**src/rtl/instr_cache_pkg.sv**
```systemverilog
// Shared widths and FSM encoding for the direct-mapped instruction cache.
package instr_cache_pkg;
    localparam int INDEX_BITS  = 3;
    localparam int OFFSET_BITS = 4;
    localparam int ADDR_BITS   = 10;
    localparam int TAG_BITS    = ADDR_BITS - INDEX_BITS - OFFSET_BITS;
    localparam int BLOCK_BITS  = 128;
    localparam int NUM_LINES   = 1 << INDEX_BITS;
    localparam int WORD_BITS   = OFFSET_BITS - 2;
    localparam int BADDR_BITS  = TAG_BITS + INDEX_BITS;

    typedef enum logic [1:0] {
        IDLE     = 2'd0,
        MEM_READ = 2'd1,
        UPDATE   = 2'd2
    } state_e;
endpackage

```
**src/rtl/instr_cache_store.sv**
```systemverilog
// Line store: valid/tag/data arrays, one combinational read port, one clocked write port.
module instr_cache_store
    import instr_cache_pkg::*;
(
    input  logic                  clk_i,
    input  logic                  rst_n_i,
    input  logic [INDEX_BITS-1:0] rd_index_i,
    output logic                  rd_valid_o,
    output logic [TAG_BITS-1:0]   rd_tag_o,
    output logic [BLOCK_BITS-1:0] rd_data_o,
    input  logic                  we_i,
    input  logic [INDEX_BITS-1:0] wr_index_i,
    input  logic [TAG_BITS-1:0]   wr_tag_i,
    input  logic [BLOCK_BITS-1:0] wr_data_i
);
    logic [NUM_LINES-1:0]  valid_q;
    logic [TAG_BITS-1:0]   tag_q  [NUM_LINES];
    logic [BLOCK_BITS-1:0] data_q [NUM_LINES];

    // Only valid bits are cleared; tag/data contents are masked by valid.
    always_ff @(posedge clk_i or negedge rst_n_i) begin
        if (!rst_n_i)
            valid_q <= '0;
        else if (we_i)
            valid_q[wr_index_i] <= 1'b1;
    end

    always_ff @(posedge clk_i) begin
        if (we_i) begin
            tag_q[wr_index_i]  <= wr_tag_i;
            data_q[wr_index_i] <= wr_data_i;
        end
    end

    assign rd_valid_o = valid_q[rd_index_i];
    assign rd_tag_o   = tag_q[rd_index_i];
    assign rd_data_o  = data_q[rd_index_i];
endmodule

```
**src/rtl/instr_cache.sv**
```systemverilog
// Read-only direct-mapped I-cache: same-cycle hits, stall and block refill on miss.
module instr_cache
    import instr_cache_pkg::*;
(
    input  logic                  CLK,
    input  logic                  RESET,
    input  logic [31:0]           PC,
    output logic [31:0]           INSTRUCTION,
    output logic                  BUSYWAIT,
    output logic                  IMEM_READ,
    output logic [BADDR_BITS-1:0] IMEM_ADDRESS,
    input  logic [BLOCK_BITS-1:0] IMEM_READDATA,
    input  logic                  IMEM_BUSYWAIT
);
    state_e                  state_q, state_d;
    logic [BADDR_BITS-1:0]   baddr_q, baddr_d;
    logic [BLOCK_BITS-1:0]   refill_q, refill_d;

    logic [TAG_BITS-1:0]     pc_tag;
    logic [INDEX_BITS-1:0]   pc_index;
    logic [WORD_BITS-1:0]    pc_word;
    logic                    rd_valid, hit, we, busy;
    logic [TAG_BITS-1:0]     rd_tag;
    logic [BLOCK_BITS-1:0]   rd_data;
    logic                    unused_pc;

    assign pc_tag    = PC[ADDR_BITS-1 -: TAG_BITS];
    assign pc_index  = PC[OFFSET_BITS +: INDEX_BITS];
    assign pc_word   = PC[2 +: WORD_BITS];
    assign unused_pc = ^{PC[31:ADDR_BITS], PC[1:0]};

    instr_cache_store u_store (
        .clk_i      (CLK),
        .rst_n_i    (RESET),
        .rd_index_i (pc_index),
        .rd_valid_o (rd_valid),
        .rd_tag_o   (rd_tag),
        .rd_data_o  (rd_data),
        .we_i       (we),
        .wr_index_i (baddr_q[INDEX_BITS-1:0]),
        .wr_tag_i   (baddr_q[BADDR_BITS-1 -: TAG_BITS]),
        .wr_data_i  (refill_q)
    );

    assign hit         = rd_valid && (rd_tag == pc_tag);
    assign INSTRUCTION = rd_valid ? rd_data[{pc_word, 5'b0} +: 32] : 32'h0;
    // Gate the stall with reset so it drops immediately, not at the next edge.
    assign BUSYWAIT     = busy & RESET;
    assign IMEM_ADDRESS = baddr_q;

    always_ff @(posedge CLK or negedge RESET) begin
        if (!RESET) begin
            state_q  <= IDLE;
            baddr_q  <= '0;
            refill_q <= '0;
        end else begin
            state_q  <= state_d;
            baddr_q  <= baddr_d;
            refill_q <= refill_d;
        end
    end

    always_comb begin
        state_d   = state_q;
        baddr_d   = baddr_q;
        refill_d  = refill_q;
        IMEM_READ = 1'b0;
        busy      = 1'b1;
        we        = 1'b0;
        case (state_q)
            IDLE: begin
                busy = ~hit;
                if (!hit) begin
                    baddr_d = {pc_tag, pc_index};
                    state_d = MEM_READ;
                end
            end
            MEM_READ: begin
                IMEM_READ = 1'b1;
                if (!IMEM_BUSYWAIT) begin
                    refill_d = IMEM_READDATA;
                    state_d  = UPDATE;
                end
            end
            UPDATE: begin
                we      = 1'b1;
                state_d = IDLE;
            end
            default: state_d = IDLE;
        endcase
    end
endmodule

```
**config.mk**
```make
export PLATFORM = ihp-sg13g2
export DESIGN_NAME = instr_cache
export DESIGN_NICKNAME = d
export VERILOG_FILES = /design/src/rtl/instr_cache_pkg.sv /design/src/rtl/instr_cache_store.sv /design/src/rtl/instr_cache.sv
export SDC_FILE = /design/constraint.sdc
export NUM_CORES = 1
export LEC_CHECK = 0
export BUFFER_PORTS_ARGS = -buffer_cell sg13g2_buf_1
export CAP_MARGIN = 5
export CORE_AREA = 18 18 405 486
export CTS_CLUSTER_DIAMETER = 80
export DETAILED_ROUTE_END_ITERATION = 16
export DIE_AREA = 0 0 423 504
export GPL_ROUTABILITY_DRIVEN = 0
export PLACE_DENSITY = 0.78
export SKIP_CTS_REPAIR_TIMING = 1
export SLEW_MARGIN = 40
export SYNTH_ARGS = -nofsm -noshare
export SYNTH_HDL_FRONTEND = slang
export SYNTH_SLANG_ARGS = --single-unit
```
**constraint.sdc**
```tcl
create_clock -name CLK -period 1.5 [get_ports CLK]
set_input_delay 0.3 -clock CLK [delete_from_list [all_inputs] [get_ports CLK]]
set_output_delay 0.3 -clock CLK [all_outputs]
set_load 0.02 [all_outputs]
```
**ihp-sg13g2_excerpts/config.mk**
```make
# Some lines of ihp-sg13g2/config.mk
# A value set with ?= is a default, which the design's own settings replace.
export DONT_USE_CELLS += \
sg13g2_lgcp_1 \
sg13g2_sighold \
sg13g2_slgcp_1 \
sg13g2_dfrbp_2
export IO_PLACER_V ?= Metal2
export IO_PLACER_H ?= Metal3
export CORE_MARGIN ?= 17.5
export PLACE_DENSITY ?= 0.65
export MIN_ROUTING_LAYER    ?= Metal2
export MAX_ROUTING_LAYER    ?= Metal5
```
**ihp-sg13g2_excerpts/tech.lef**
```lef
# Some lines of ihp-sg13g2/lef/sg13g2_tech.lef
LAYER Metal2
  TYPE ROUTING ;
  DIRECTION VERTICAL ;
  PITCH 0.48 ;
  WIDTH 0.20 ;
END Metal2
LAYER Metal3
  TYPE ROUTING ;
  DIRECTION HORIZONTAL ;
  PITCH 0.42 ;
  WIDTH 0.20 ;
END Metal3
LAYER Metal4
  TYPE ROUTING ;
  DIRECTION VERTICAL ;
  PITCH 0.48 ;
  WIDTH 0.20 ;
END Metal4
LAYER Metal5
  TYPE ROUTING ;
  DIRECTION HORIZONTAL ;
  PITCH 0.42 ;
  WIDTH 0.20 ;
END Metal5
# Some lines of ihp-sg13g2/lef/sg13g2_stdcell.lef
SITE CoreSite
  CLASS CORE ;
  SIZE 0.48 BY 3.78 ;
END CoreSite
```
**ihp-sg13g2_excerpts/setRC.tcl**
```tcl
# Some lines of ihp-sg13g2/setRC.tcl
# Resistance in kohm and capacitance in pF, per um of wire. Final timing uses extracted values instead.
set_layer_rc -layer Metal2 -resistance 2.53519E-03 -capacitance 1.69121E-04
set_layer_rc -layer Metal3 -resistance 1.54329E-03 -capacitance 1.82832E-04
set_layer_rc -layer Metal4 -resistance 6.31424E-04 -capacitance 1.66454E-04
set_layer_rc -layer Metal5 -resistance 6.84051E-04 -capacitance 8.57431E-05
set_wire_rc -signal -resistance 2.07259E-03 -capacitance 1.73072E-04
set_wire_rc -clock -resistance 2.48603E-03 -capacitance 1.44812E-04
```
**ihp-sg13g2_excerpts/cells.lib**
```liberty
/* An excerpt, not the whole library; the values are those that the flow read. Cells: for some kinds
   of gate, the type with the most total area after synthesis of run 1. Some cells of the worst
   setup path after synthesis of run 1 are included. Some of that path's arcs have their delay
   table, in full. Of an arc's conditions, only those that set its delay on the path are kept.
   Everything else is left out. */
/* ihp-sg13g2/lib/sg13g2_stdcell_typ_1p20V_25C.lib */
library (sg13g2_stdcell_typ_1p20V_25C) {
  delay_model : table_lookup;
  capacitive_load_unit (1,pf);
  leakage_power_unit : "1pW";
  time_unit : "1ns";
  voltage_unit : "1V";
  input_threshold_pct_fall : 50;
  input_threshold_pct_rise : 50;
  nom_temperature : 25;
  nom_voltage : 1.2;
  output_threshold_pct_fall : 50;
  output_threshold_pct_rise : 50;
  slew_lower_threshold_pct_fall : 20;
  slew_lower_threshold_pct_rise : 20;
  slew_upper_threshold_pct_fall : 80;
  slew_upper_threshold_pct_rise : 80;
  operating_conditions (sg13g2_stdcell_typ_1p20V_25C) {
    process : 1;
    temperature : 25;
    voltage : 1.2;
  }
  lu_table_template (TIMING_DELAY_7x7ds1) {
    variable_1 : input_net_transition;
    variable_2 : total_output_net_capacitance;
  }
  cell (sg13g2_buf_8) {
    area : 23.5872;
    cell_leakage_power : 692.69;
    pin (X) {
      direction : "output";
      function : "A";
      timing () {
        related_pin : "A";
        timing_sense : positive_unate;
        timing_type : combinational;
        cell_rise (TIMING_DELAY_7x7ds1) {
          index_1 ("0.0186, 0.0966, 0.174, 0.3294, 0.6408, 1.263, 2.5074");
          index_2 ("0.001, 0.1872, 0.312, 0.5184, 0.864, 1.44, 2.4");
          values ( \
            "0.0558704, 0.128711, 0.172578, 0.244419, 0.365035, 0.565099, 0.898737", \
            "0.0936785, 0.167695, 0.211413, 0.283443, 0.403843, 0.604508, 0.938082", \
            "0.118276, 0.194256, 0.23788, 0.309986, 0.430223, 0.630608, 0.964049", \
            "0.153844, 0.234287, 0.277558, 0.348997, 0.468887, 0.668695, 1.00243", \
            "0.202884, 0.292883, 0.335451, 0.406911, 0.526009, 0.725633, 1.05896", \
            "0.269509, 0.377137, 0.419155, 0.489546, 0.608051, 0.806617, 1.13888", \
            "0.359444, 0.487487, 0.536873, 0.606497, 0.725066, 0.923544, 1.25452" \
          );
        }
      }
    }
    pin (A) {
      direction : "input";
      capacitance : 0.00856578;
    }
  }
  cell (sg13g2_dfrbpq_1) {
    area : 48.9888;
    cell_leakage_power : 510.516;
    pin (Q) {
      direction : "output";
      function : "IQ";
    }
    pin (CLK) {
      direction : "input";
      capacitance : 0.00276968;
    }
    pin (D) {
      direction : "input";
      capacitance : 0.00141962;
    }
    pin (RESET_B) {
      direction : "input";
      capacitance : 0.00508666;
    }
    ff (IQ,IQN) {
      clear : "RESET_B'";
      clocked_on : "CLK";
      next_state : "D";
    }
  }
  cell (sg13g2_mux2_1) {
    area : 18.144;
    cell_leakage_power : 246.339;
    pin (X) {
      direction : "output";
      function : "(!S*A0)+(S*A1)";
    }
    pin (A0) {
      direction : "input";
      capacitance : 0.00278055;
    }
    pin (A1) {
      direction : "input";
      capacitance : 0.00288461;
    }
    pin (S) {
      direction : "input";
      capacitance : 0.00505031;
    }
  }
  cell (sg13g2_mux4_1) {
    area : 38.1024;
    pin (X) {
      direction : "output";
      function : "(A0*(!S0*!S1))+(A1*(S0*!S1))+(A2*(!S0*S1))+(A3*(S0*S1))";
      timing () {
        related_pin : "S0";
        timing_sense : negative_unate;
        timing_type : combinational;
        when : "(A2 * !A3 * S1)";
        cell_fall (TIMING_DELAY_7x7ds1) {
          index_1 ("0.0186, 0.0966, 0.174, 0.3294, 0.6408, 1.263, 2.5074");
          index_2 ("0.001, 0.0234, 0.039, 0.0648, 0.108, 0.18, 0.3");
          values ( \
            "0.194835, 0.275779, 0.316005, 0.376246, 0.473544, 0.633285, 0.898353", \
            "0.234428, 0.315231, 0.355565, 0.416041, 0.513167, 0.672991, 0.938279", \
            "0.259685, 0.3404, 0.380296, 0.440952, 0.538142, 0.697789, 0.963171", \
            "0.296848, 0.377372, 0.417106, 0.477745, 0.574825, 0.734406, 0.999884", \
            "0.352369, 0.433161, 0.472763, 0.533236, 0.630368, 0.789764, 1.05485", \
            "0.432988, 0.514317, 0.554269, 0.61458, 0.711835, 0.871289, 1.13639", \
            "0.545097, 0.628162, 0.66899, 0.729649, 0.827378, 0.987331, 1.25271" \
          );
        }
      }
    }
    pin (A0) {
      direction : "input";
      capacitance : 0.0027824;
    }
    pin (A1) {
      direction : "input";
      capacitance : 0.00275974;
    }
    pin (A2) {
      direction : "input";
      capacitance : 0.00278105;
    }
    pin (A3) {
      direction : "input";
      capacitance : 0.00284281;
    }
    pin (S0) {
      direction : "input";
      capacitance : 0.00824878;
    }
    pin (S1) {
      direction : "input";
      capacitance : 0.00501805;
    }
  }
  cell (sg13g2_nand2_1) {
    area : 7.2576;
    pin (Y) {
      direction : "output";
      function : "!(A*B)";
      timing () {
        related_pin : "B";
        timing_sense : negative_unate;
        timing_type : combinational;
        cell_rise (TIMING_DELAY_7x7ds1) {
          index_1 ("0.0186, 0.0966, 0.174, 0.3294, 0.6408, 1.263, 2.5074");
          index_2 ("0.001, 0.0234, 0.039, 0.0648, 0.108, 0.18, 0.3");
          values ( \
            "0.0264791, 0.090237, 0.133536, 0.204924, 0.324401, 0.523744, 0.855106", \
            "0.0522366, 0.133473, 0.178013, 0.249646, 0.36911, 0.568743, 0.899858", \
            "0.0659379, 0.1681, 0.217453, 0.29175, 0.411651, 0.610547, 0.942475", \
            "0.0840519, 0.222351, 0.284003, 0.369849, 0.497313, 0.699015, 1.03054", \
            "0.106256, 0.301444, 0.384298, 0.495999, 0.649235, 0.869541, 1.20945", \
            "0.131124, 0.403961, 0.522651, 0.673976, 0.877915, 1.15026, 1.53505", \
            "0.154918, 0.530652, 0.699457, 0.919187, 1.20134, 1.57142, 2.06205" \
          );
        }
      }
    }
    pin (A) {
      direction : "input";
      capacitance : 0.00288593;
    }
    pin (B) {
      direction : "input";
      capacitance : 0.00297812;
    }
  }
}
```
== Word level (Yosys, flattened, before mapping) ==
Memory sizes are Yosys's and may differ from the RTL's.
Cells that the tools add are included.

* Shift-type cells: 1
* $lt $le $gt $ge: 3
* Reductions and logical operators: 6
* Mux-type cells: 13
* Equal/unequal tests: 5
* Bitwise operators: 4

{| class="wikitable"
|+ Operators by type and width
! operator !! count
|-
| 128-bit by 8-bit variable part select with 32-bit output || 1
|-
| 32-bit 2-to-1 mux || 1
|-
| 3-bit by 4-bit < comparator with 1-bit output (second input constant) || 2
|-
| 8-bit OR || 1
|-
| 1-bit 2-to-1 mux || 7
|-
| 2-bit AND reduction || 3
|-
| 2-bit 2-to-1 mux || 2
|-
| 2-bit inequality test (second input constant) || 2
|-
| 2-bit one-hot mux with 2 select lines || 1
|-
| 1-bit binary-select mux with 3-bit select || 1
|-
| 1-bit demux with 3-bit select || 1
|-
| 3-bit equality test || 1
|-
| 3-bit by 1-bit greater-or-equal comparator with 1-bit output (second input constant) || 1
|-
| 2-bit by 1-bit equality test with 1-bit output (second input constant) || 1
|-
| 2-bit equality test (second input constant) || 1
|-
| 1-bit logical AND || 2
|-
| 2-bit zero test || 1
|-
| 1-bit inverter || 2
|-
| 1-bit bitwise AND || 1
|}

* Bits in registers: 144
* Output and inout port bits: 40
* Logic and storage cells: 38
* Memories kept: 2
* RAM bits: 1048

{| class="wikitable"
|+ Memories
! name !! words !! width !! read ports !! clocked after Yosys merged registers in !! write ports !! line !! RTL
|-
| u_store.data_q || 8 || 128 || 1 || 0 || 1 || instr_cache_store.sv:18 || <nowiki>logic [BLOCK_BITS-1:0] data_q [NUM_LINES];</nowiki>
|-
| u_store.tag_q || 8 || 3 || 1 || 0 || 1 || instr_cache_store.sv:17 || <nowiki>logic [TAG_BITS-1:0] tag_q [NUM_LINES];</nowiki>
|}

== Depth between registers and ports, before layout ==
Gate-level depths: netlist of run 1.

* Depth in word-level cells: 6
* Mapped depth: 11
* Depth with buffers taken out: 6

== By module ==
Synthesis of run 1 repeated with hierarchy kept, for this count alone.

* Cells, all modules: 3225
* Area, all modules: 99650.5 um2

{| class="wikitable"
|+ By module, submodules not included
! module !! area an instance (um2) !! cells each !! times used
|-
| instr_cache_store || 88444.7 || 2849 || 1
|-
| instr_cache || 11205.7 || 376 || 1
|}

== Worst setup path after synthesis of run 1 ==
Ideal clock, no wire load.

* Path kind: input -> output
* Start: input port PC[6]
* End: output port INSTRUCTION[10]
* Buffers on the path: 5
* Stages on the path: 9
* Path slack: -0.160 ns
* Data required time: 1.200 ns
* Data arrival time: 1.360 ns
* Path through: buf_8 > buf_16 > buf_8 > buf_8 > buf_4 > mux4_1 > mux4_1 > nand2_1 > a21oi_1

* Cells in the longest elaborated chain, start to end: 3
* Elaborated cells between the ends (all ways): 5

{| class="wikitable"
|+ RTL lines
! element !! line !! RTL
|-
| start, declared || instr_cache.sv:7 || <nowiki>input logic [31:0] PC,</nowiki>
|-
| memory read 8 x 128 bit or 1-bit binary-select mux with 3-bit select (tied branches) || n/a ||
|-
| 128-bit by 8-bit variable part select with 32-bit output or 1-bit 2-to-1 mux (tied branches) || instr_cache.sv:46, instr_cache_store.sv:35 ||
|-
| 32-bit 2-to-1 mux * || instr_cache.sv:46 || <nowiki>assign INSTRUCTION = rd_valid ? rd_data[{pc_word, 5'b0} +: 32] : 32'h0;</nowiki>
|-
| end, declared || instr_cache.sv:8 || <nowiki>output logic [31:0] INSTRUCTION,</nowiki>
|}

Every way passes the cells marked *; elsewhere a longest branch is shown, timed or not. The select of a mux whose other input is x is not followed.

== Worst setup path in the final report of run 1 ==
* Start: memory u_store.tag_q[3][0] (netlist bit)
* End: output port BUSYWAIT

* Cells in the longest elaborated chain, start to end: 6

{| class="wikitable"
|+ RTL lines
! element !! line !! RTL
|-
| start, declared || instr_cache_store.sv:17 ||
|-
| memory read 8 x 3 bit || n/a ||
|-
| 3-bit equality test || instr_cache.sv:45 || <nowiki>assign hit = rd_valid && (rd_tag == pc_tag);</nowiki>
|-
| 1-bit logical AND || instr_cache.sv:45 ||
|-
| 1-bit inverter || instr_cache.sv:72 || <nowiki>busy = ~hit;</nowiki>
|-
| 1-bit 2-to-1 mux || instr_cache.sv:70 || <nowiki>case (state_q)</nowiki>
|-
| 1-bit bitwise AND || instr_cache.sv:48 || <nowiki>assign BUSYWAIT = busy & RESET;</nowiki>
|-
| end, declared || instr_cache.sv:9 || <nowiki>output logic BUSYWAIT,</nowiki>
|}

Every way passes these cells.

== Use of the excerpt's cells after synthesis of run 1 ==
{| class="wikitable"
|+ Cells by type
! library cell !! count !! area of all instances (um2)
|-
| dfrbpq_1 || 1192 || 58394.6
|-
| mux2_1 || 1199 || 21754.7
|-
| mux4_1 || 320 || 12192.8
|-
| buf_8 || 74 || 1745.5
|-
| nand2_1 || 34 || 246.8
|-
| types not in the excerpt (22) || 404 || 3931.7
|-
| all cells || 3223 || 98266.0
|}

== Cell delays on the worst setup path before layout of run 1 ==
Ideal clock, no wire load.

* Path kind: input -> output
* Input arrival: 0.3000 ns

{| class="wikitable"
|+ Arcs
! library cell !! arc !! edges !! slew at the input (ns) !! load capacitance (pF) !! cell delay (ns) !! arrival at the output (ns)
|-
| buf_8 || A -> X || rise -> rise || 0.0000 || 0.0326 || 0.0592 || 0.3592
|-
| buf_16 || A -> X || rise -> rise || 0.0288 || 0.0710 || 0.0748 || 0.4340
|-
| buf_8 || A -> X || rise -> rise || 0.0319 || 0.0368 || 0.0764 || 0.5103
|-
| buf_8 || A -> X || rise -> rise || 0.0322 || 0.0744 || 0.0913 || 0.6016
|-
| buf_4 || A -> X || rise -> rise || 0.0503 || 0.0983 || 0.1672 || 0.7688
|-
| mux4_1 || S0 -> X || rise -> fall || 0.1118 || 0.0027 || 0.2456 || 1.0144
|-
| mux4_1 || A1 -> X || fall -> fall || 0.0381 || 0.0029 || 0.1760 || 1.1905
|-
| nand2_1 || B -> Y || fall -> rise || 0.0404 || 0.0030 || 0.0398 || 1.2302
|-
| a21oi_1 || A1 -> Y || rise -> fall || 0.0387 || 0.0200 || 0.1302 || 1.3604
|}

* Data arrival time: 1.3604 ns
* Data required time: 1.2000 ns
* Path slack: -0.1604 ns

==> impl_metrics.ini, run 1 <==
[drt]
drt-total-wl_um = 184100
viasPerCell = 6.075
ant_nets = 0
metal3_wirelength_um = 78230
dr_wl_metal4_um = 2215
post_drt_wl_per_cell_um = 36.48
wl_metal2_um = 103700
drt_iter0_drc = 1396
drc = 0
vias = 30660
dr.pass1.iters = 5

[final_layout]
regArea_mm2 = 0.05842
postLayoutCoreUtil = 0.6912
multi_input_area_mm2 = 0.03556
syn_to_final_growth_pct = 26.37
fin_nets = 5198
finalInstanceArea_mm2 = 0.1242
final_layout_size_suffix_gt1_frac = 0.1405
num-fill-cells = 6935

[placed_design]
port_buffers = 178
hpwl_um = 134400
place_ws_ns = -0.6028
place_area_mm2 = 0.1111

[logic_synthesis]
synth_ff_type = dfrbpq_1
synth.area.top_cells = dfrbpq_1 59%, mux2_1 22%, mux4_1 12%
yosys.area.top_type = dfrbpq_1
ys_ff_latch = 1192
synth_seq_area_share = 0.5943
yosysWarnings = 1
synth.distinct_cells = 27
yosysMostFrequentCell = mux2_1
synth_common_cells = 1,199 x mux2_1, 1,192 x dfrbpq_1, 320 x mux4_1, 157 x buf_1, 82 x buf_4
synth.avg_cell_area_um2 = 30.49
synth_area_mm2 = 0.09827
netlist_instances = 3223
yosysTopAreaCellShare = 0.5943

[sta]
finalHoldWorstSlack_ns = 0.07566
clock_skew_ns = 0.01002
fin_crit_ns = 2.023
tightest_slew_ns = 0.3179
rsz0062_at_grt = true
timing.final.ws_setup_ns = -0.5234
max_freq_mhz = 494.2
finalSetupViolCount = 49
final_hold_viol_count = 0
slew-limit-headroom = 0.8732
drv_fanout = 1
min_period_over_period = 1.349
tns_ns = -10.91
slew_viol_final = 0

[pwr]
ir_worst_vdd_mv = 14.07
leakagePower_nw = 4645
p_per_area_mw_per_mm2 = 973.9

[global_route]
gr-usage-all-layers = 0.1074
grt_pass1_wl_um = 267300
grt_max_degree = 17
antenna_found_initial = 1
grt_pass1_vias = 33420
grt-ovfl-total = 0

[worst_setup_path]
crit_required_ns = 1.20
r2r_start = state_q[1]
endpoint_kind = output port
worstReg2RegEnd = refill_q[5]
crit_path_start_kind = register
criticalPathCategory = reg2out
worst-r2r-cell-count = 7
cp_data_arrival_time_ns = 1.72
reg2reg_setup_slack_ns = -0.05
worstPathMaxFanout = 3

[die]
num_tap_cells = 0
core_area_mm2 = 0.1797
die_area_mm2 = 0.2132
start_util = 0.5470
ios = 203
dieWidth_um = 423
fp.dieH_um = 504
fp-row-count = 123

[job]
drv_cap = 0

[worst_hold_path]
holdPathEnd = refill_q[54]
hp-class = in2reg
min-delay-start = IMEM_READDATA[54]
whs_path_depth = 2

[clock_network]
cts_buffer_depth = 4
cts_buffers = 199
h-tree-depth = 5
clk_latency_ns = 0.41
clk_pin_slew_ns = 0.02
cts_tree = built
cts_root_buf = buf_16
cts_sinks = 1192

[status]
status = finished, violations left
violations = max-fanout violations, negative setup slack
## layout by cell type (no fill, tap or decap), types with 4 or more instances in the layout
cell,synthesis,final
nor2b_1,7,4
buf_16,2,267
mux2_1,1199,1199
buf_2,49,116
dfrbpq_1,1192,1178
or2_1,8,8
nand2b_1,30,26
dlygate4sd3_1,0,64
a21oi_1,36,4
nor2_1,11,5
tiehi,1,1048
nor2b_2,1,4
nand2b_2,0,4
buf_8,74,180
buf_4,82,55
nand2_1,34,11
a21oi_2,0,32
nor2_2,1,7
buf_1,157,456
nand2_2,0,23
dfrbpq_2,0,14
mux4_1,320,320
## routing by layer
layer,share of wire,GRT usage,vias up
Metal2,0.56,0.2668,14530
Metal1,-,-,15800
Metal4,0.012,0.0006530,0
Metal5,0,0,-
Metal3,0.42,0.1702,329
## flip-flops by register name, indices dropped and copies added (netlist names)
name	flops
state_q	2
u_store.valid_q	8
refill_q	128
u_store.data_q	1024
u_store.tag_q	24
IMEM_ADDRESS	6
## logic make-up (layout without fill, tap and decap cells)
group | after synthesis | count (layout) | synth area share
mux | 1519 | 1519 | 0.3455
flops | 1192 | 1192 | 0.5943
buf+inv | 366 | 1142 | 0.04707
simple gates | 99 | 99 | 0.008586
compound gates | 43 | 43 | 0.004117
xor+xnor | 3 | 3 | 0.0004431
other cells | 1 | 1049 | 0.00007386
## worst max-delay path by stage
stage | start | to | slack, ns | depth (start not counted)
2_1_floorplan | PC[6] | BUSYWAIT | -0.08 | 9
3_5_place_dp | PC[6] | BUSYWAIT | -0.60 | 11
6_report | u_store.tag_q[3][0] | BUSYWAIT | -0.52 | 8
5_1_grt | u_store.tag_q[3][0] | BUSYWAIT | -0.67 | 8
3_3_place_gp | PC[6] | BUSYWAIT | -0.63 | 11
4_1_cts | u_store.tag_q[3][0] | BUSYWAIT | -0.70 | 8
## stage by stage
stage	instances	power, mW
2_1_floorplan	4270	82.37
3_3_place_gp	4719	88.85
3_5_place_dp	4720	89.74
4_1_cts	4932	120.0
5_1_grt	5046	125.0
6_report	5047	120.9
## critical path: stages (launching register included)
cell and delay, ns:
dfrbpq_2 0.19, mux2_1 0.14, mux4_1 0.21, xor2_1 0.10
or4_1 0.22, buf_4 0.11, nor3_2 0.18, nor2b_2 0.07
buf_8 0.09
## cell type report
cell class                 instances  share of cell area
sequential                      1192              0.4705
antenna                            1          0.00004383
clock buffer                     210             0.07671
tie                             1048             0.06125
clock inverter                     2           0.0001023
inverter                           2           0.0001169
timing repair buffer             928              0.1050
multi-input combinational       1664              0.2863
## report_power, final
| part | switching, mW | internal, mW |
|---|---|---|
| combinational | 9.19 | 13.8 |
| clock | 9.80 | 20.4 |
| sequential | 5.09 | 62.7 |
| total | 24.1 | 96.9 |
Power figures use the tool's default switching activity.
==> run 2: changes to the inputs <==
--- a/config.mk
+++ b/config.mk
@@ -7,14 +7,13 @@
 export LEC_CHECK = 0
 export BUFFER_PORTS_ARGS = -buffer_cell sg13g2_buf_1
 export CAP_MARGIN = 5
-export CORE_AREA = 18 18 405 486
+export CORE_AREA = 18 18 389 466
 export CTS_CLUSTER_DIAMETER = 80
 export DETAILED_ROUTE_END_ITERATION = 16
-export DIE_AREA = 0 0 423 504
+export DIE_AREA = 0 0 407 484
 export GPL_ROUTABILITY_DRIVEN = 0
-export PLACE_DENSITY = 0.78
+export PLACE_DENSITY = 0.81
 export SKIP_CTS_REPAIR_TIMING = 1
-export SLEW_MARGIN = 40
 export SYNTH_ARGS = -nofsm -noshare
 export SYNTH_HDL_FRONTEND = slang
 export SYNTH_SLANG_ARGS = --single-unit
==> constraint.sdc (replaced) <==
create_clock -name CLK -period 2 [get_ports CLK]
set_input_delay 0.4 -clock CLK [delete_from_list [all_inputs] [get_ports CLK]]
set_output_delay 0.4 -clock CLK [all_outputs]
set_load 0.02 [all_outputs]
==> impl_metrics.ini, run 2 (same netlist as run 1, synthesis figures left out) <==
[sta]
slew-limit-headroom = 0.8495
rsz0062_at_grt = true
tns_ns = 0
max_freq_mhz = 503.5
drv_fanout = 1
fin_crit_ns = 1.986
slew_viol_final = 0
final_hold_viol_count = 0
clock_skew_ns = 0.01170
min_period_over_period = 0.9931
finalSetupViolCount = 0
tightest_slew_ns = 0.3773

[die]
core_area_mm2 = 0.1653
dieWidth_um = 407
fp.dieH_um = 484
ios = 203
start_util = 0.5945
die_area_mm2 = 0.1970
fp-row-count = 118
num_tap_cells = 0

[status]
status = finished, violations left
violations = max-fanout violations

[pwr]
p_per_area_mw_per_mm2 = 740.6
p_comb_frac = 0.182
p_switching_mw = 17.51
switching_share = 0.1955
leakagePower_nw = 3879
p_int_mw = 72.06
power.share.sequential = 0.566
clkPwrFrac = 0.252
finalPower_mw = 89.57
ir_worst_vdd_mv = 14.40

[clock_network]
cts_root_buf = buf_16
h-tree-depth = 5
cts_tree = built
cts_buffers = 199
cts_sinks = 1192
clk_latency_ns = 0.41
clk_pin_slew_ns = 0.02
cts_buffer_depth = 4

[drt]
dr.pass1.iters = 5
vias = 29520
drt_iter0_drc = 1235
drc = 0
viasPerCell = 5.995
drt-total-wl_um = 171800
ant_nets = 0
post_drt_wl_per_cell_um = 34.90

[worst_setup_path]
worst-r2r-cell-count = 8
reg2reg_setup_slack_ns = 0.26
endpoint_kind = output port
criticalPathCategory = in2out
worstPathMaxFanout = 3
crit_required_ns = 1.60
worstReg2RegEnd = u_store.data_q[3][123]
crit_path_start_kind = input port
cp_data_arrival_time_ns = 1.59
crit_start = PC[6]
r2r_start = state_q[1]

[final_layout]
final_common_cell = mux2_1
fin_nets = 5075
multi_input_area_mm2 = 0.03550
postLayoutCoreUtil = 0.7318
regArea_mm2 = 0.05841
layout_common_cells = 1,199 x mux2_1, 1,184 x dfrbpq_1, 1,048 x tiehi
instances_no_fill = 4923
regMostFlops = u_store.data_q
largest_reg_flops = 1024
diodes = 0
syn_to_final_growth_pct = 23.09
num-fill-cells = 5933
final_layout_size_suffix_gt1_frac = 0.1223
reg_top3 = u_store.data_q (1024), refill_q (128), u_store.tag_q (24)

[worst_hold_path]
whs_path_depth = 2
min-delay-start = IMEM_READDATA[12]
holdPathEnd = refill_q[12]
hp-class = in2reg

[global_route]
metal4_usage = 0.001116
grtUsagemetal3 = 0.1811
antenna_found_initial = 1
grt_max_degree = 17
grt-ovfl-total = 0
use_metal2 = 0.2684
grt_pass1_wl_um = 257100
gr-usage-all-layers = 0.1107
grt_pass1_vias = 33170
busiest_layer = Metal2

[placed_design]
port_buffers = 178
hpwl_um = 124800
dp_cells = 4685

[job]
drv_cap = 0
run 2: cell count changes in the layout (fill, tap and decap cells not counted), moves of 9 or more:
cell,change
buf_1,+27
buf_16,-13
buf_4,-9
buf_8,-69
dlygate4sd3_1,-64
run 2: worst max-delay path by stage:
stage	to	slack, ns	depth (start not counted)
2_1_floorplan	INSTRUCTION[10]	0.14	9
3_3_place_gp	INSTRUCTION[4]	-0.26	9
3_5_place_dp	INSTRUCTION[14]	-0.24	9
4_1_cts	INSTRUCTION[4]	-0.25	9
5_1_grt	BUSYWAIT	-0.11	7
6_report	BUSYWAIT	0.01	10
run 2: layout make-up:
type / instances / area share
clock buffer: 210 / 0.07876
tie: 1048 / 0.06288
sequential: 1192 / 0.4829
multi-input combinational: 1664 / 0.2935
inverter: 2 / 0.0001200
clock inverter: 2 / 0.00009001
timing repair buffer: 805 / 0.08173
run 2: power groups by stage:
| stage | registers, mW | clock network, mW | logic [mW] |
|---|---|---|---|
| after floorplan | 49.2 | 0 | 12.4 |
| after global placement | 50.5 | 0 | 15.1 |
| after detailed placement | 50.9 | 0 | 15.5 |
| after CTS | 50.8 | 22.6 | 15.8 |
| after global routing | 51.5 | 23.5 | 17.6 |
| final | 50.7 | 22.6 | 16.3 |
run 2: per-layer routing:
layer   part of all wire  wire length [um]
Metal2              0.55             93990
Metal5          0.000041                 7
Metal3              0.44             75830
Metal4             0.012              1989
run 2: per-stage QoR:
stage               worst slack (ns)  hold slack [ns]  cell area, um2
global placement             -0.2623           0.2957          109500
global route                 -0.1139          0.03611          121000
CTS                          -0.2466          0.05528          119100
floorplan                     0.1396           0.2848          105900
detailed placement           -0.2424           0.2978          109500
finish                       0.01383           0.1702          121000
run 2: worst max-delay path: stages:
cell	delay, ns
buf_16	0.06
buf_8	0.07
buf_4	0.09
mux4_1	0.23
mux2_1	0.13
xor2_1	0.10
or4_1	0.28
nor3_2	0.09
nor2b_1	0.04
buf_2	0.10
==> run 3: changes to the inputs <==
--- a/config.mk
+++ b/config.mk
@@ -7,12 +7,12 @@
 export LEC_CHECK = 0
 export BUFFER_PORTS_ARGS = -buffer_cell sg13g2_buf_1
 export CAP_MARGIN = 5
-export CORE_AREA = 18 18 389 466
+export CORE_AREA = 18 18 405 486
 export CTS_CLUSTER_DIAMETER = 80
 export DETAILED_ROUTE_END_ITERATION = 16
-export DIE_AREA = 0 0 407 484
+export DIE_AREA = 0 0 423 504
 export GPL_ROUTABILITY_DRIVEN = 0
-export PLACE_DENSITY = 0.81
+export PLACE_DENSITY = 0.78
 export SKIP_CTS_REPAIR_TIMING = 1
 export SYNTH_ARGS = -nofsm -noshare
 export SYNTH_HDL_FRONTEND = slang
==> constraint.sdc (replaced) <==
create_clock -name CLK -period 1.6 [get_ports CLK]
set_input_delay 0.32 -clock CLK [delete_from_list [all_inputs] [get_ports CLK]]
set_output_delay 0.32 -clock CLK [all_outputs]
set_load 0.02 [all_outputs]
==> impl_metrics.ini, run 3 (same netlist as run 1, synthesis figures left out) <==
[sta]
slew-limit-headroom = 0.8688
slew_viol_final = 0
clock_skew_ns = 0.009478
drv_fanout = 1
timing.final.ws_setup_ns = -0.3340
fin_crit_ns = 1.934
final_hold_viol_count = 0
max_freq_mhz = 517.1
tightest_slew_ns = 0.3291
rsz0062_at_grt = true
min_period_over_period = 1.209
finalSetupViolCount = 33

[final_layout]
final_layout_size_suffix_gt1_frac = 0.1406
regMostFlops = u_store.data_q
diodes = 0
postLayoutCoreUtil = 0.6846
fin_nets = 5124
largest_reg_flops = 1024
reg_top3 = u_store.data_q (1024), refill_q (128), u_store.tag_q (24)
syn_to_final_growth_pct = 25.16
final_common_cell = mux2_1
layout_common_cells = 1,199 x mux2_1, 1,179 x dfrbpq_1, 1,048 x tiehi

[placed_design]
hpwl_um = 135400
port_buffers = 178

[status]
violations = max-fanout violations, negative setup slack
status = finished, violations left

[pwr]
power.share.sequential = 0.560
p_int_mw = 90.80
leakagePower_nw = 4687
clkPwrFrac = 0.249
ir_worst_vdd_mv = 21.75
p_comb_frac = 0.191
p_switching_mw = 22.76
switching_share = 0.2004
p_per_area_mw_per_mm2 = 923.4
finalPower_mw = 113.6

[worst_hold_path]
whs_path_depth = 2
hp-class = in2reg

[worst_setup_path]
cp_data_arrival_time_ns = 1.61
criticalPathCategory = in2out
worstPathMaxFanout = 8
endpoint_kind = output port
worst-r2r-cell-count = 9
crit_required_ns = 1.28
crit_path_start_kind = input port

[global_route]
grt-ovfl-total = 0
grt_max_degree = 17
grt_pass1_vias = 33370
grt_pass1_wl_um = 268700
antenna_found_initial = 0
gr-usage-all-layers = 0.1083

[clock_network]
cts_tree = built
h-tree-depth = 5
cts_root_buf = buf_16
clk_latency_ns = 0.42
clk_pin_slew_ns = 0.02
cts_buffer_depth = 4
cts_buffers = 199
cts_sinks = 1192

[drt]
drc = 0
post_drt_wl_per_cell_um = 37.11
drt_iter0_drc = 1347
drt-total-wl_um = 184500
ant_nets = 0
dr.pass1.iters = 5
vias = 30400
viasPerCell = 6.114

[die]
fp-row-count = 123
die_area_mm2 = 0.2132
ios = 203
core_area_mm2 = 0.1797
num_tap_cells = 0
fp.dieH_um = 504
dieWidth_um = 423
start_util = 0.5470

[job]
drv_cap = 0
## run 3: layer usage
metal	routed length [um]	share of wire	up-vias	global-route usage
Metal5	0	0	-	0
Metal4	2668	0.014	0	0.0008643
Metal3	79330	0.43	338	0.1739
Metal2	102500	0.56	14360	0.2660
Metal1	-	-	15690	-
## run 3: area by class of cell
| class | count | area (um2) |
|---|---|---|
| clock buffer | 210 | 9526 |
| clock inverter | 1 | 7.258 |
| fill | 7021 | 56660 |
| inverter | 2 | 14.52 |
| multi-input combinational | 1664 | 35570 |
| sequential | 1192 | 58420 |
| tie | 1048 | 7606 |
| timing repair buffer | 854 | 11850 |
## run 3: per-stage QoR
stage | setup TNS (ns) | hold slack, ns | instances | cell area, um2 | worst slack [ns]
after floorplan | -0.07011 | 0.2848 | 4270 | 106400 | -0.02690
after global placement | -20.34 | 0.2955 | 4710 | 110800 | -0.6170
after detailed placement | -20.24 | 0.3021 | 4710 | 110800 | -0.6269
after CTS | -17.56 | -0.02235 | 4921 | 120400 | -0.6448
after global routing | -12.57 | -0.008443 | 4971 | 123000 | -0.4402
final | -9.263 | 0.09041 | 4971 | 123000 | -0.3340
## run 3: power groups by stage
stage / combinational (mW) / clock, mW / sequential, mW
after floorplan: 15.6 / 0 / 61.5
after global placement: 20.1 / 0 / 63.3
after detailed placement: 20.5 / 0 / 63.7
after CTS: 20.9 / 28.3 / 63.5
after global routing: 23.4 / 29.4 / 64.5
final: 21.7 / 28.3 / 63.6
## run 3: final timing paths
path | slack, ns | startpoint | end
max | -0.33 | PC[5] | INSTRUCTION[28]
min | 0.09 | IMEM_READDATA[118] | refill_q[118]
max reg2reg | 0.13 | u_store.valid_q[5] | IMEM_ADDRESS[5]
min reg2reg | 0.31 | refill_q[92] | refill_q[92]
max in group asynchronous | 0.77 | RESET | refill_q[64]
min in group asynchronous | 0.39 | RESET | refill_q[114]
## run 3: worst max-delay path, stage by stage
cell,delay (ns)
buf_16,0.06
buf_16,0.07
buf_16,0.08
buf_1,0.11
buf_16,0.09
mux4_1,0.20
mux4_1,0.24
nand2_1,0.10
a21oi_2,0.19
buf_8,0.13
